### config.mk
export PLATFORM = ihp-sg13g2
export DESIGN_NAME = pipeline_stall_controller
export DESIGN_NICKNAME = d
export VERILOG_FILES = /design/src/rtl/pipeline_stall_controller.sv
export SDC_FILE = /design/constraint.sdc
export NUM_CORES = 1
export LEC_CHECK = 0
export ABC_AREA = 1
export BUFFER_PORTS_ARGS = -buffer_cell sg13g2_buf_2
export CORE_MARGIN = 20
export CORE_UTILIZATION = 60
export CTS_CLUSTER_DIAMETER = 40
export DETAILED_ROUTE_END_ITERATION = 12
export HOLD_SLACK_MARGIN = 0.02
export PLACE_DENSITY = 0.87
export SYNTH_ARGS = -nofsm -noshare
export SYNTH_HDL_FRONTEND = slang
export SYNTH_SLANG_ARGS = --single-unit
### constraint.sdc
create_clock -name clk -period 4.7 [get_ports clk]
set_clock_uncertainty 0.05 [all_clocks]
set_input_delay 0.47 -clock clk [delete_from_list [all_inputs] [get_ports clk]]
set_output_delay 0.47 -clock clk [all_outputs]
set_load 0.03 [all_outputs]
### src/rtl/pipeline_stall_controller.sv
// Pipeline stall/flush sequencer for the five-stage MIPS pipeline: turns hazard
// flags into PC/IF-ID/ID-EX controls, with stall watchdogs and perf counters.
module pipeline_stall_controller #(
  parameter int STALL_MAX  = 4,
  parameter int BR_TIMEOUT = 8,
  parameter int CNT_W      = 16
) (
  input  logic             clk,
  input  logic             reset_n,
  input  logic             data_hazard,
  input  logic             control_hazard,
  input  logic             branch_resolved,
  input  logic             branch_taken,
  input  logic             clr_counters,
  output logic             pc_write,
  output logic             ifid_write,
  output logic             ifid_flush,
  output logic             idex_bubble,
  output logic             stall_error,
  output logic [CNT_W-1:0] stall_cycles,
  output logic [CNT_W-1:0] flush_events
);

  localparam int CNT_MAX = (STALL_MAX > BR_TIMEOUT) ? STALL_MAX : BR_TIMEOUT;
  localparam int CW      = $clog2(CNT_MAX + 1);
  localparam logic [CW-1:0]    STALL_MAX_C = CW'(STALL_MAX);
  localparam logic [CW-1:0]    BR_LAST_C   = CW'(BR_TIMEOUT - 1);
  localparam logic [CNT_W-1:0] CNT_SAT_C   = {CNT_W{1'b1}};

  typedef enum logic [1:0] {
    RUN    = 2'd0,
    DSTALL = 2'd1,
    BWAIT  = 2'd2
  } state_t;

  state_t          state_r, state_nxt_s;
  logic [CW-1:0]   cnt_r, cnt_nxt_s;
  logic            pw_s, iw_s, fl_s, bb_s;
  logic            err_set_s, flush_inc_s;
  logic            stall_err_r;
  logic [CNT_W-1:0] stall_cnt_r, flush_cnt_r;

  // State and watchdog counter register.
  always_ff @(posedge clk or negedge reset_n) begin
    if (!reset_n) begin
      state_r <= RUN;
      cnt_r   <= '0;
    end else begin
      state_r <= state_nxt_s;
      cnt_r   <= cnt_nxt_s;
    end
  end

  // Next-state and Mealy control outputs; DSTALL without a hazard behaves as RUN.
  always_comb begin
    state_nxt_s = state_r;
    cnt_nxt_s   = cnt_r;
    pw_s        = 1'b1;
    iw_s        = 1'b1;
    fl_s        = 1'b0;
    bb_s        = 1'b0;
    err_set_s   = 1'b0;
    flush_inc_s = 1'b0;
    case (state_r)
      BWAIT: begin
        fl_s = 1'b1;
        if (branch_resolved) begin
          state_nxt_s = RUN;
          cnt_nxt_s   = '0;
          flush_inc_s = branch_taken;
        end else if (cnt_r == BR_LAST_C) begin
          err_set_s   = 1'b1;
          state_nxt_s = RUN;
          cnt_nxt_s   = '0;
        end else begin
          pw_s      = 1'b0;
          cnt_nxt_s = cnt_r + CW'(1);
        end
      end
      RUN, DSTALL: begin
        if ((state_r == DSTALL) && data_hazard && (cnt_r < STALL_MAX_C)) begin
          pw_s      = 1'b0;
          iw_s      = 1'b0;
          bb_s      = 1'b1;
          cnt_nxt_s = cnt_r + CW'(1);
        end else if ((state_r == DSTALL) && data_hazard) begin
          err_set_s   = 1'b1;
          state_nxt_s = RUN;
          cnt_nxt_s   = '0;
        end else if (data_hazard) begin
          pw_s        = 1'b0;
          iw_s        = 1'b0;
          bb_s        = 1'b1;
          state_nxt_s = DSTALL;
          cnt_nxt_s   = CW'(1);
        end else if (control_hazard) begin
          pw_s        = 1'b0;
          fl_s        = 1'b1;
          state_nxt_s = BWAIT;
          cnt_nxt_s   = '0;
        end else begin
          state_nxt_s = RUN;
          cnt_nxt_s   = '0;
        end
      end
      default: begin
        state_nxt_s = RUN;
        cnt_nxt_s   = '0;
      end
    endcase
  end

  // Outputs are forced to the safe stall pattern while reset is held.
  always_comb begin
    if (!reset_n) begin
      pc_write    = 1'b0;
      ifid_write  = 1'b0;
      ifid_flush  = 1'b0;
      idex_bubble = 1'b1;
    end else begin
      pc_write    = pw_s;
      ifid_write  = iw_s;
      ifid_flush  = fl_s;
      idex_bubble = bb_s;
    end
  end

  // Sticky watchdog flag and saturating performance counters; clear beats increment.
  always_ff @(posedge clk or negedge reset_n) begin
    if (!reset_n) begin
      stall_err_r <= 1'b0;
      stall_cnt_r <= '0;
      flush_cnt_r <= '0;
    end else begin
      stall_err_r <= stall_err_r | err_set_s;
      if (clr_counters) begin
        stall_cnt_r <= '0;
        flush_cnt_r <= '0;
      end else begin
        if (!pw_s && (stall_cnt_r != CNT_SAT_C)) begin
          stall_cnt_r <= stall_cnt_r + CNT_W'(1);
        end
        if (flush_inc_s && (flush_cnt_r != CNT_SAT_C)) begin
          flush_cnt_r <= flush_cnt_r + CNT_W'(1);
        end
      end
    end
  end

  assign stall_error  = stall_err_r;
  assign stall_cycles = stall_cnt_r;
  assign flush_events = flush_cnt_r;

endmodule

==> impl_metrics.tcl, run 1 <==
set metrics [dict create \
    cts_sinks 39 \
    multiInputGateArea_um2 1730 \
    tapCellCount 0 \
    track_usage_pct 7.11 \
    cp.required_ns 4.76 \
    place_ws_ns 2.56 \
    final.setup.worst_slack_ns 2.52 \
    outcome "finished, final reports clean" \
    root_buffer "buf_4" \
    wl_per_cell_um 20.6 \
    drv_fanout 0 \
    fmax_ghz 0.459 \
    cpMaxStageDelayCell "dfrbpq_1" \
    worst-setup-path-type "flop to flop" \
    power.leakage_uw 0.118 \
    via_per_inst 5.79 \
    antenna_found_initial 0 \
    crit_path_max_incr_delay_ns 0.24 \
    yosysWarnings 1 \
    critical_path.max_fanout 7 \
    hold_viol 0 \
    clk_latency_ns 0.23 \
    worst_slew_margin_rel_pct 86.2 \
    drt_iter0_drc 112 \
    hold_path.class "flop to flop" \
    end_kind "flop" \
    avgSynthCellArea_um2 13.8 \
    cts_tree "built" \
    regArea_um2 1910 \
    ctsResizeCount 0 \
    synth_nets 290 \
    ff2ff_path_depth 13 \
    coreArea_um2 6100 \
    ant_nets 0 \
    period_needed_ns 2.18 \
    crit-reg2reg-launch "flush_events[0]" \
    place_congestion 0.515 \
    netlist_area_um2 3920 \
    via_count 1979 \
    dr.pass1.iters 4 \
    cp_num_buf_inv 2 \
    hold_buffers 0 \
    reg2reg_setup_slack_ns 2.52 \
    most-common-layout-cells "nand2_1, buf_2, dfrbpq_1" \
    setup_tns_ns 0 \
    cp.arrival_ns 2.24 \
    row_count 20 \
    critPathLaunch "flush_events[0]" \
    grt_pass1_vias 1926 \
    die_area_um2 14600 \
    power_density_nw_per_um2 174 \
    cts_setup_buffers 0 \
    initial_utilization_pct 64.3 \
    ys_seq_area_share_pct 48.8 \
    path_delay_family "simple AND/OR/NAND/NOR gates" \
    clkSlewWorstSetupHoldPaths_ns 0.04 \
    drc 0 \
    drive_above_1_share_pct 17.8 \
    final_common_cell "nand2_1" \
    io_buffers 43 \
    cp_cell_sequence "nand2_2 -> nor3_2 -> nand4_1 -> nor3_2 -> nand4_1 -> nor3_2 -> nand3_1 -> nand2_2 -> buf_1 -> buf_1 -> nand2_2 -> nand2_1 -> nand2_1" \
    cp-start-kind "flop" \
    diodes 0 \
    final-setup-viol-count 0 \
    r2r-end "flush_events[11]" \
    cp.depth 13 \
    fillerInstances 313 \
    grt_max_degree 9 \
    finalCritPeriodShare_pct 46.4 \
    final_nets 350 \
    worst_pin_slew_ns 0.345 \
    setup.worst_path.end "flush_events[11]" \
    syn_to_final_growth_pct 14.0 \
    rsz0062_at_grt "no" \
    routed_wl_um 7060 \
    cts_buffer_depth 2 \
    cts_max_level 3 \
    hpwl_um 5660 \
    drv_cap 0 \
    io_pins 44 \
    synth_seq_cells 39 \
    syn_inst 283 \
    grt_pass1_wl_um 11400 \
    synth_cell_types 24 \
    cts_buffers 9 \
    final_max_slew_viol_count 0 \
    dieHeight_um 121 \
    die_width_um 121 \
    peakVddDrop_uv 1730 \
    overflow 0 \
]
-- logic make-up (layout without fill, tap and decap cells) --
| group | count (synthesis) | after routing | share of synthesized area [%] |
|---|---|---|---|
| and+or+nand+nor | 178 | 178 | 38.5 |
| DFF | 39 | 39 | 48.8 |
| buffers and inverters | 44 | 103 | 6.99 |
| xor gates and xnor gates | 4 | 4 | 1.48 |
| AOI/OAI and AO/OA | 18 | 18 | 4.26 |
-- how the worst min path moves through the flow --
stage                     cells after the start         endpoint             from
final                                         2  stall_cycles[3]  stall_cycles[3]
after global routing                          2  stall_cycles[3]  stall_cycles[3]
after CTS                                     2  stall_cycles[3]  stall_cycles[3]
after detailed placement                      2  stall_cycles[3]  stall_cycles[3]
after global placement                        2  stall_cycles[3]  stall_cycles[3]
after floorplan                               1         cnt_r[0]         cnt_r[0]
-- sequential cells by signal, indices dropped and copies added (netlist names) --
signal	count
flush_events	16
stall_cycles	16
cnt_r	4
state_r	2
stall_error	1
-- worst register-to-register path, delay by kind of cell, from the launching register on --
kind	cells	stage delay (ns)
buffers and inverters	2	0.31
flip-flops	1	0.24
AND/OR/NAND/NOR	11	1.46
-- cell type report --
class / instances / share of cell area (%)
clock buffer: 9 / 2.92
clock inverter: 1 / 0.122
inverter: 36 / 4.39
multi-input combinational: 200 / 38.8
sequential: 39 / 42.8
timing repair buffer: 57 / 11.0
-- layer usage --
| metal | routed length (um) | share of wire [%] | up-vias | GRT usage, % |
|---|---|---|---|---|
| Metal1 | - | - | 1068 | - |
| Metal2 | 3830 | 54 | 882 | 18.3 |
| Metal3 | 3110 | 44 | 29 | 11.1 |
| Metal4 | 120 | 1.7 | 0 | 0 |
| Metal5 | 0 | 0 | - | 0 |
-- cell usage after synthesis --
cell type	instances	area, um2
nand2_1	58	421
dfrbpq_1	39	1910
nor2_1	37	269
inv_1	36	196
nand3_1	36	327
nor3_1	16	145
a21oi_1	14	127
nand4_1	9	98.0
buf_1	5	36.3
nand2_2	4	43.5
nor2b_1	4	36.3
nand2b_1	3	27.2
nand3b_1	3	38.1
nor3_2	3	49.0
o21ai_1	3	27.2
buf_2	2	18.1
nor4_1	2	21.8
xnor2_1	2	29.0
xor2_1	2	29.0
a21o_1	1	12.7
and2_1	1	9.07
buf_8	1	23.6
nor2b_2	1	12.7
or2_2	1	10.9
-- stage by stage --
step	power [uW]	area (um2)	hold slack, ns	instances	utilization (%)
4_1_cts	784	4470	0.255	342	73.3
6_report	779	4470	0.250	342	73.3
2_1_floorplan	600	3920	0.222	283	-
3_5_place_dp	643	4330	0.241	332	71.0
5_1_grt	813	4470	0.263	342	73.3
3_3_place_gp	641	4330	0.244	332	71.0
-- power breakdown --
group	internal (uW)	total [uW]	switching, uW
Sequential	489	505	16.1
Combinational	40.4	132	91.6
Clock	70.7	142	71.5
(Power assumes the default switching activity.)
==> run 2: changes to the inputs <==
- CORE_UTILIZATION: 60 -> 50
- PLACE_DENSITY: 0.87 -> 0.77
- clock period: 4.7 -> 1.95 ns (I/O delays scaled with it)
==> impl_metrics.tcl, run 2 (same netlist as run 1, synthesis figures left out) <==
set metrics [dict create \
    cts_sinks 39 \
    period_needed_ns 1.81 \
    row_count 22 \
    hold_viol 0 \
    ant_nets 0 \
    peakVddDrop_uv 4570 \
    setup_tns_ns 0 \
    final_common_cell "nand2_1" \
    reg2reg_setup_slack_ns 0.14 \
    grt_max_degree 9 \
    fmax_ghz 0.553 \
    diodes 0 \
    routed_wl_um 7470 \
    clk_latency_ns 0.23 \
    worst_slew_margin_rel_pct 86.6 \
    io_pins 44 \
    fin_area_um2 4580 \
    outcome "finished, final reports clean" \
    coreArea_um2 7340 \
    cts_buffers 9 \
    cts_max_level 3 \
    drive_above_1_share_pct 18.7 \
    via_count 1971 \
    r2r-end "stall_cycles[6]" \
    dr.pass1.iters 4 \
    grt_pass1_wl_um 12100 \
    multiInputGateArea_um2 1750 \
    grt_pass1_vias 1961 \
    place_congestion 0.522 \
    rsz0062_at_grt "no" \
    final_nets 361 \
    hold_depth 2 \
    die_width_um 129 \
    final_max_slew_viol_count 0 \
    end_kind "flop" \
    cp.arrival_ns 1.87 \
    overflow 0 \
    power_density_nw_per_um2 415 \
    via_per_inst 5.58 \
    initial_utilization_pct 53.3 \
    cp.required_ns 2.02 \
    drv_cap 0 \
    cts_tree "built" \
    critical_path.max_fanout 6 \
    tapCellCount 0 \
    wl_per_cell_um 21.2 \
    syn_to_final_growth_pct 17.0 \
    clkSlewWorstSetupHoldPaths_ns 0.04 \
    crit-reg2reg-launch "stall_cycles[0]" \
    finalCritPeriodShare_pct 92.7 \
    root_buffer "buf_4" \
    min_to "cnt_r[3]" \
    cp-start-kind "flop" \
    final-setup-viol-count 0 \
    regArea_um2 1910 \
    io_buffers 43 \
    cts_buffer_depth 2 \
    hpwl_um 5810 \
    power.leakage_uw 0.188 \
    post_dp_cell_area_um2 4380 \
    fillerInstances 411 \
    drc 0 \
    dieHeight_um 129 \
    worst_pin_slew_ns 0.335 \
    hold_buffers 0 \
    drt_iter0_drc 117 \
    ff2ff_path_depth 13 \
    most-common-layout-cells "nand2_1, buf_2, dfrbpq_1" \
    antenna_found_initial 0 \
    drv_fanout 0 \
    track_usage_pct 6.61 \
    die_area_um2 16500 \
    hold_path.class "input port to flop" \
    hp-start "branch_resolved" \
    worst-setup-path-type "flop to flop" \
]
run 2: changes by cell type in the layout (fill, tap and decap cells not counted):
| cell | before | now |
|---|---|---|
| buf_1 | 14 | 22 |
| buf_2 | 43 | 45 |
| nand2_2 | 4 | 5 |
| nor4_1 | 2 | 1 |
| nand2_1 | 58 | 57 |
| nor4_2 | 0 | 1 |
| buf_8 | 0 | 1 |
run 2: cell type report:
type | count | area share (%)
clock buffer | 9 | 2.85
timing repair buffer | 68 | 12.9
clock inverter | 1 | 0.119
sequential | 39 | 41.7
inverter | 36 | 4.28
multi-input combinational | 200 | 38.1
run 2: worst max path at each step:
stage | endpoint | cells after the start | startpoint | slack, ns
after floorplan | flush_events[11] | 11 | flush_events[0] | 0.22
after global placement | stall_cycles[6] | 13 | stall_cycles[0] | 0.22
after detailed placement | stall_cycles[6] | 13 | stall_cycles[0] | 0.05
after CTS | stall_cycles[6] | 13 | stall_cycles[0] | 0.04
after global routing | stall_cycles[4] | 13 | stall_cycles[0] | 0.01
final | stall_cycles[6] | 13 | stall_cycles[0] | 0.14
run 2: report_power, final:
group	internal (uW)	switching, uW	total [uW]
Clock	171	180	351
Sequential	1180	38.1	1220
Combinational	104	230	334
Total	1450	448	1900
run 2: metal layers:
metal	part of all wire (%)	wire, um	GRT usage, %
Metal5	0	0	0
Metal4	1.4	106	0
Metal3	46	3440	10.6
Metal2	53	3930	16.5
run 2: through the flow:
step | utilization, % | std cells | total power (uW) | setup WS (ns) | hold WS (ns)
floorplan | - | 283 | 1450 | 0.223 | 0.206
global placement | 59.7 | 337 | 1560 | 0.221 | 0.240
detailed placement | 59.7 | 337 | 1560 | 0.0502 | 0.237
CTS | 61.5 | 347 | 1910 | 0.0405 | 0.0448
global route | 62.4 | 353 | 1990 | 0.0143 | 0.0331
finish | 62.4 | 353 | 1900 | 0.143 | 0.0528
run 2: what timing repair did:
item,in CTS,in global routing
resized for setup,0,3
endpoints found under the setup margin,0,22
setup buffers,0,6
run 2: critical path, cell delays in order (launching register included):
cell,delay [ns]
dfrbpq_1,0.24
nand3_1,0.12
nor2b_1,0.10
nand2_1,0.08
nor2_1,0.08
nand2_1,0.10
nor2b_2,0.11
nand2_2,0.09
nor4_2,0.16
nand4_1,0.21
buf_2,0.15
nand2_1,0.05
nand2b_1,0.06
and2_1,0.08
==> run 3: changes to the inputs <==
- CORE_UTILIZATION: 50 -> 56
- PLACE_DENSITY: 0.77 -> 0.82
- clock period: 1.95 -> 1.82 ns (I/O delays scaled with it)
==> impl_metrics.tcl, run 3 (same netlist as run 1, synthesis figures left out) <==
set metrics [dict create \
    combPwrFrac_pct 19.0 \
    outcome "finished, final reports clean" \
    cp-start-kind "flop" \
    tapCellCount 0 \
    diodes 0 \
    antenna_found_initial 0 \
    end_kind "flop" \
    hold_path.class "input port to flop" \
    row_count 21 \
    post_dp_cell_area_um2 4410 \
    worst_pin_slew_ns 0.255 \
    cp.required_ns 1.87 \
    peakVddDrop_uv 4970 \
    cpMaxStageDelayCell "dfrbpq_2" \
    critical_path.max_fanout 8 \
    fin_area_um2 4730 \
    cp.arrival_ns 1.77 \
    io_pins 44 \
    reg2reg_setup_slack_ns 0.11 \
    clkSlewWorstSetupHoldPaths_ns 0.04 \
    hpwl_um 6080 \
    final.setup.worst_slack_ns 0.105 \
    place_ws_ns -0.0103 \
    finalCritPeriodShare_pct 94.2 \
    min_to "cnt_r[3]" \
    clock_power_share_pct 18.1 \
    final_common_cell "nand2_1" \
    final-setup-viol-count 0 \
    hp-start "branch_resolved" \
    grt_pass1_vias 2116 \
    p_seq_share_pct 62.9 \
    routed_wl_um 7990 \
    final_max_slew_viol_count 0 \
    whs_ns 0.0469 \
    cts_buffers 9 \
    die_area_um2 15300 \
    grt_max_degree 9 \
    swShare_pct 23.6 \
    coreArea_um2 6590 \
    cts_max_level 3 \
    crit_path_max_incr_delay_ns 0.21 \
    cp_num_buf_inv 1 \
    cts_tree "built" \
    p_switching_uw 488 \
    overflow 0 \
    dr.pass1.iters 4 \
    die_width_um 124 \
    final_nets 376 \
    hold_viol 0 \
    dieHeight_um 124 \
    io_buffers 43 \
    syn_to_final_growth_pct 20.8 \
    rsz0062_at_grt "yes" \
    via_per_inst 5.75 \
    cp.depth 13 \
    via_count 2117 \
    crit-reg2reg-launch "stall_cycles[2]" \
    cts_sinks 39 \
    drv_fanout 0 \
    track_usage_pct 7.19 \
    place_congestion 0.524 \
    drc 0 \
    intPower_uw 1580 \
    ff2ff_path_depth 13 \
    path_delay_family "simple AND/OR/NAND/NOR gates" \
    r2r-end "stall_cycles[4]" \
    cts_buffer_depth 2 \
    period_needed_ns 1.71 \
    ant_nets 0 \
    root_buffer "buf_4" \
    most-common-layout-cells "nand2_1, buf_2, inv_1" \
    power.leakage_uw 0.133 \
    drive_above_1_share_pct 20.7 \
    worst-setup-path-type "flop to flop" \
    power_density_nw_per_um2 436 \
    cp_cell_sequence "nand3_1 -> nor2b_1 -> nand2_1 -> nor2_2 -> nand2_2 -> nor2b_2 -> nand2_2 -> nor4_2 -> nand4_1 -> buf_2 -> nand2_1 -> nand2_1 -> a21oi_1" \
    drt_iter0_drc 96 \
    drv_cap 0 \
    critPathLaunch "stall_cycles[2]" \
    p_total_uw 2070 \
    wl_per_cell_um 21.7 \
    hold_depth 2 \
    initial_utilization_pct 59.4 \
    fmax_ghz 0.583 \
    cp_common_cell "nand2_1" \
    hold_buffers 0 \
    worst_slew_margin_rel_pct 89.8 \
    grt_pass1_wl_um 12600 \
    clk_latency_ns 0.23 \
]
-- run 3: cell count changes in the layout (fill, tap and decap cells not counted), sizes merged --
| cell | previous run | this run |
|---|---|---|
| buf | 77 | 92 |
-- run 3: metrics by stage --
| step | setup TNS (ns) | instances | utilization [%] |
|---|---|---|---|
| floorplan | 0 | 283 | - |
| global placement | 0 | 343 | 66.9 |
| detailed placement | -0.0176 | 343 | 66.9 |
| CTS | 0 | 354 | 69.1 |
| global route | -0.161 | 368 | 71.8 |
| finish | 0 | 368 | 71.8 |
-- run 3: final cells by class --
cell class                 count  area (um2)
inverter                      36         196
fill                         349        1860
clock inverter                 1        5.44
clock buffer                   9         131
multi-input combinational    200        1770
sequential                    39        1920
timing repair buffer          83         717
-- run 3: what timing repair did --
item	in CTS	in global routing
resized for setup	1	16
pin swaps	1	10
setup buffers	1	14
setup endpoints to repair	11	31
-- run 3: per-layer routing --
metal / wire (um) / track usage [%] / vias to the layer above
Metal5: 0 / 0 / -
Metal4: 270 / 0 / 0
Metal3: 3430 / 11.2 / 61
Metal2: 4290 / 18.5 / 936
Metal1: - / - / 1120
-- run 3: worst max path at each step --
stage                        to
3_3_place_gp   flush_events[10]
6_report        stall_cycles[4]
5_1_grt         flush_events[1]
3_5_place_dp   flush_events[12]
4_1_cts         stall_cycles[2]
2_1_floorplan  flush_events[11]
-- run 3: power by group through the flow --
stage | Clock [uW] | Combinational [uW] | Sequential [uW]
after floorplan | 0 | 203 | 1340
after global placement | 0 | 370 | 1310
after detailed placement | 0 | 374 | 1310
after CTS | 380 | 374 | 1300
after global routing | 409 | 434 | 1300
final | 374 | 392 | 1300
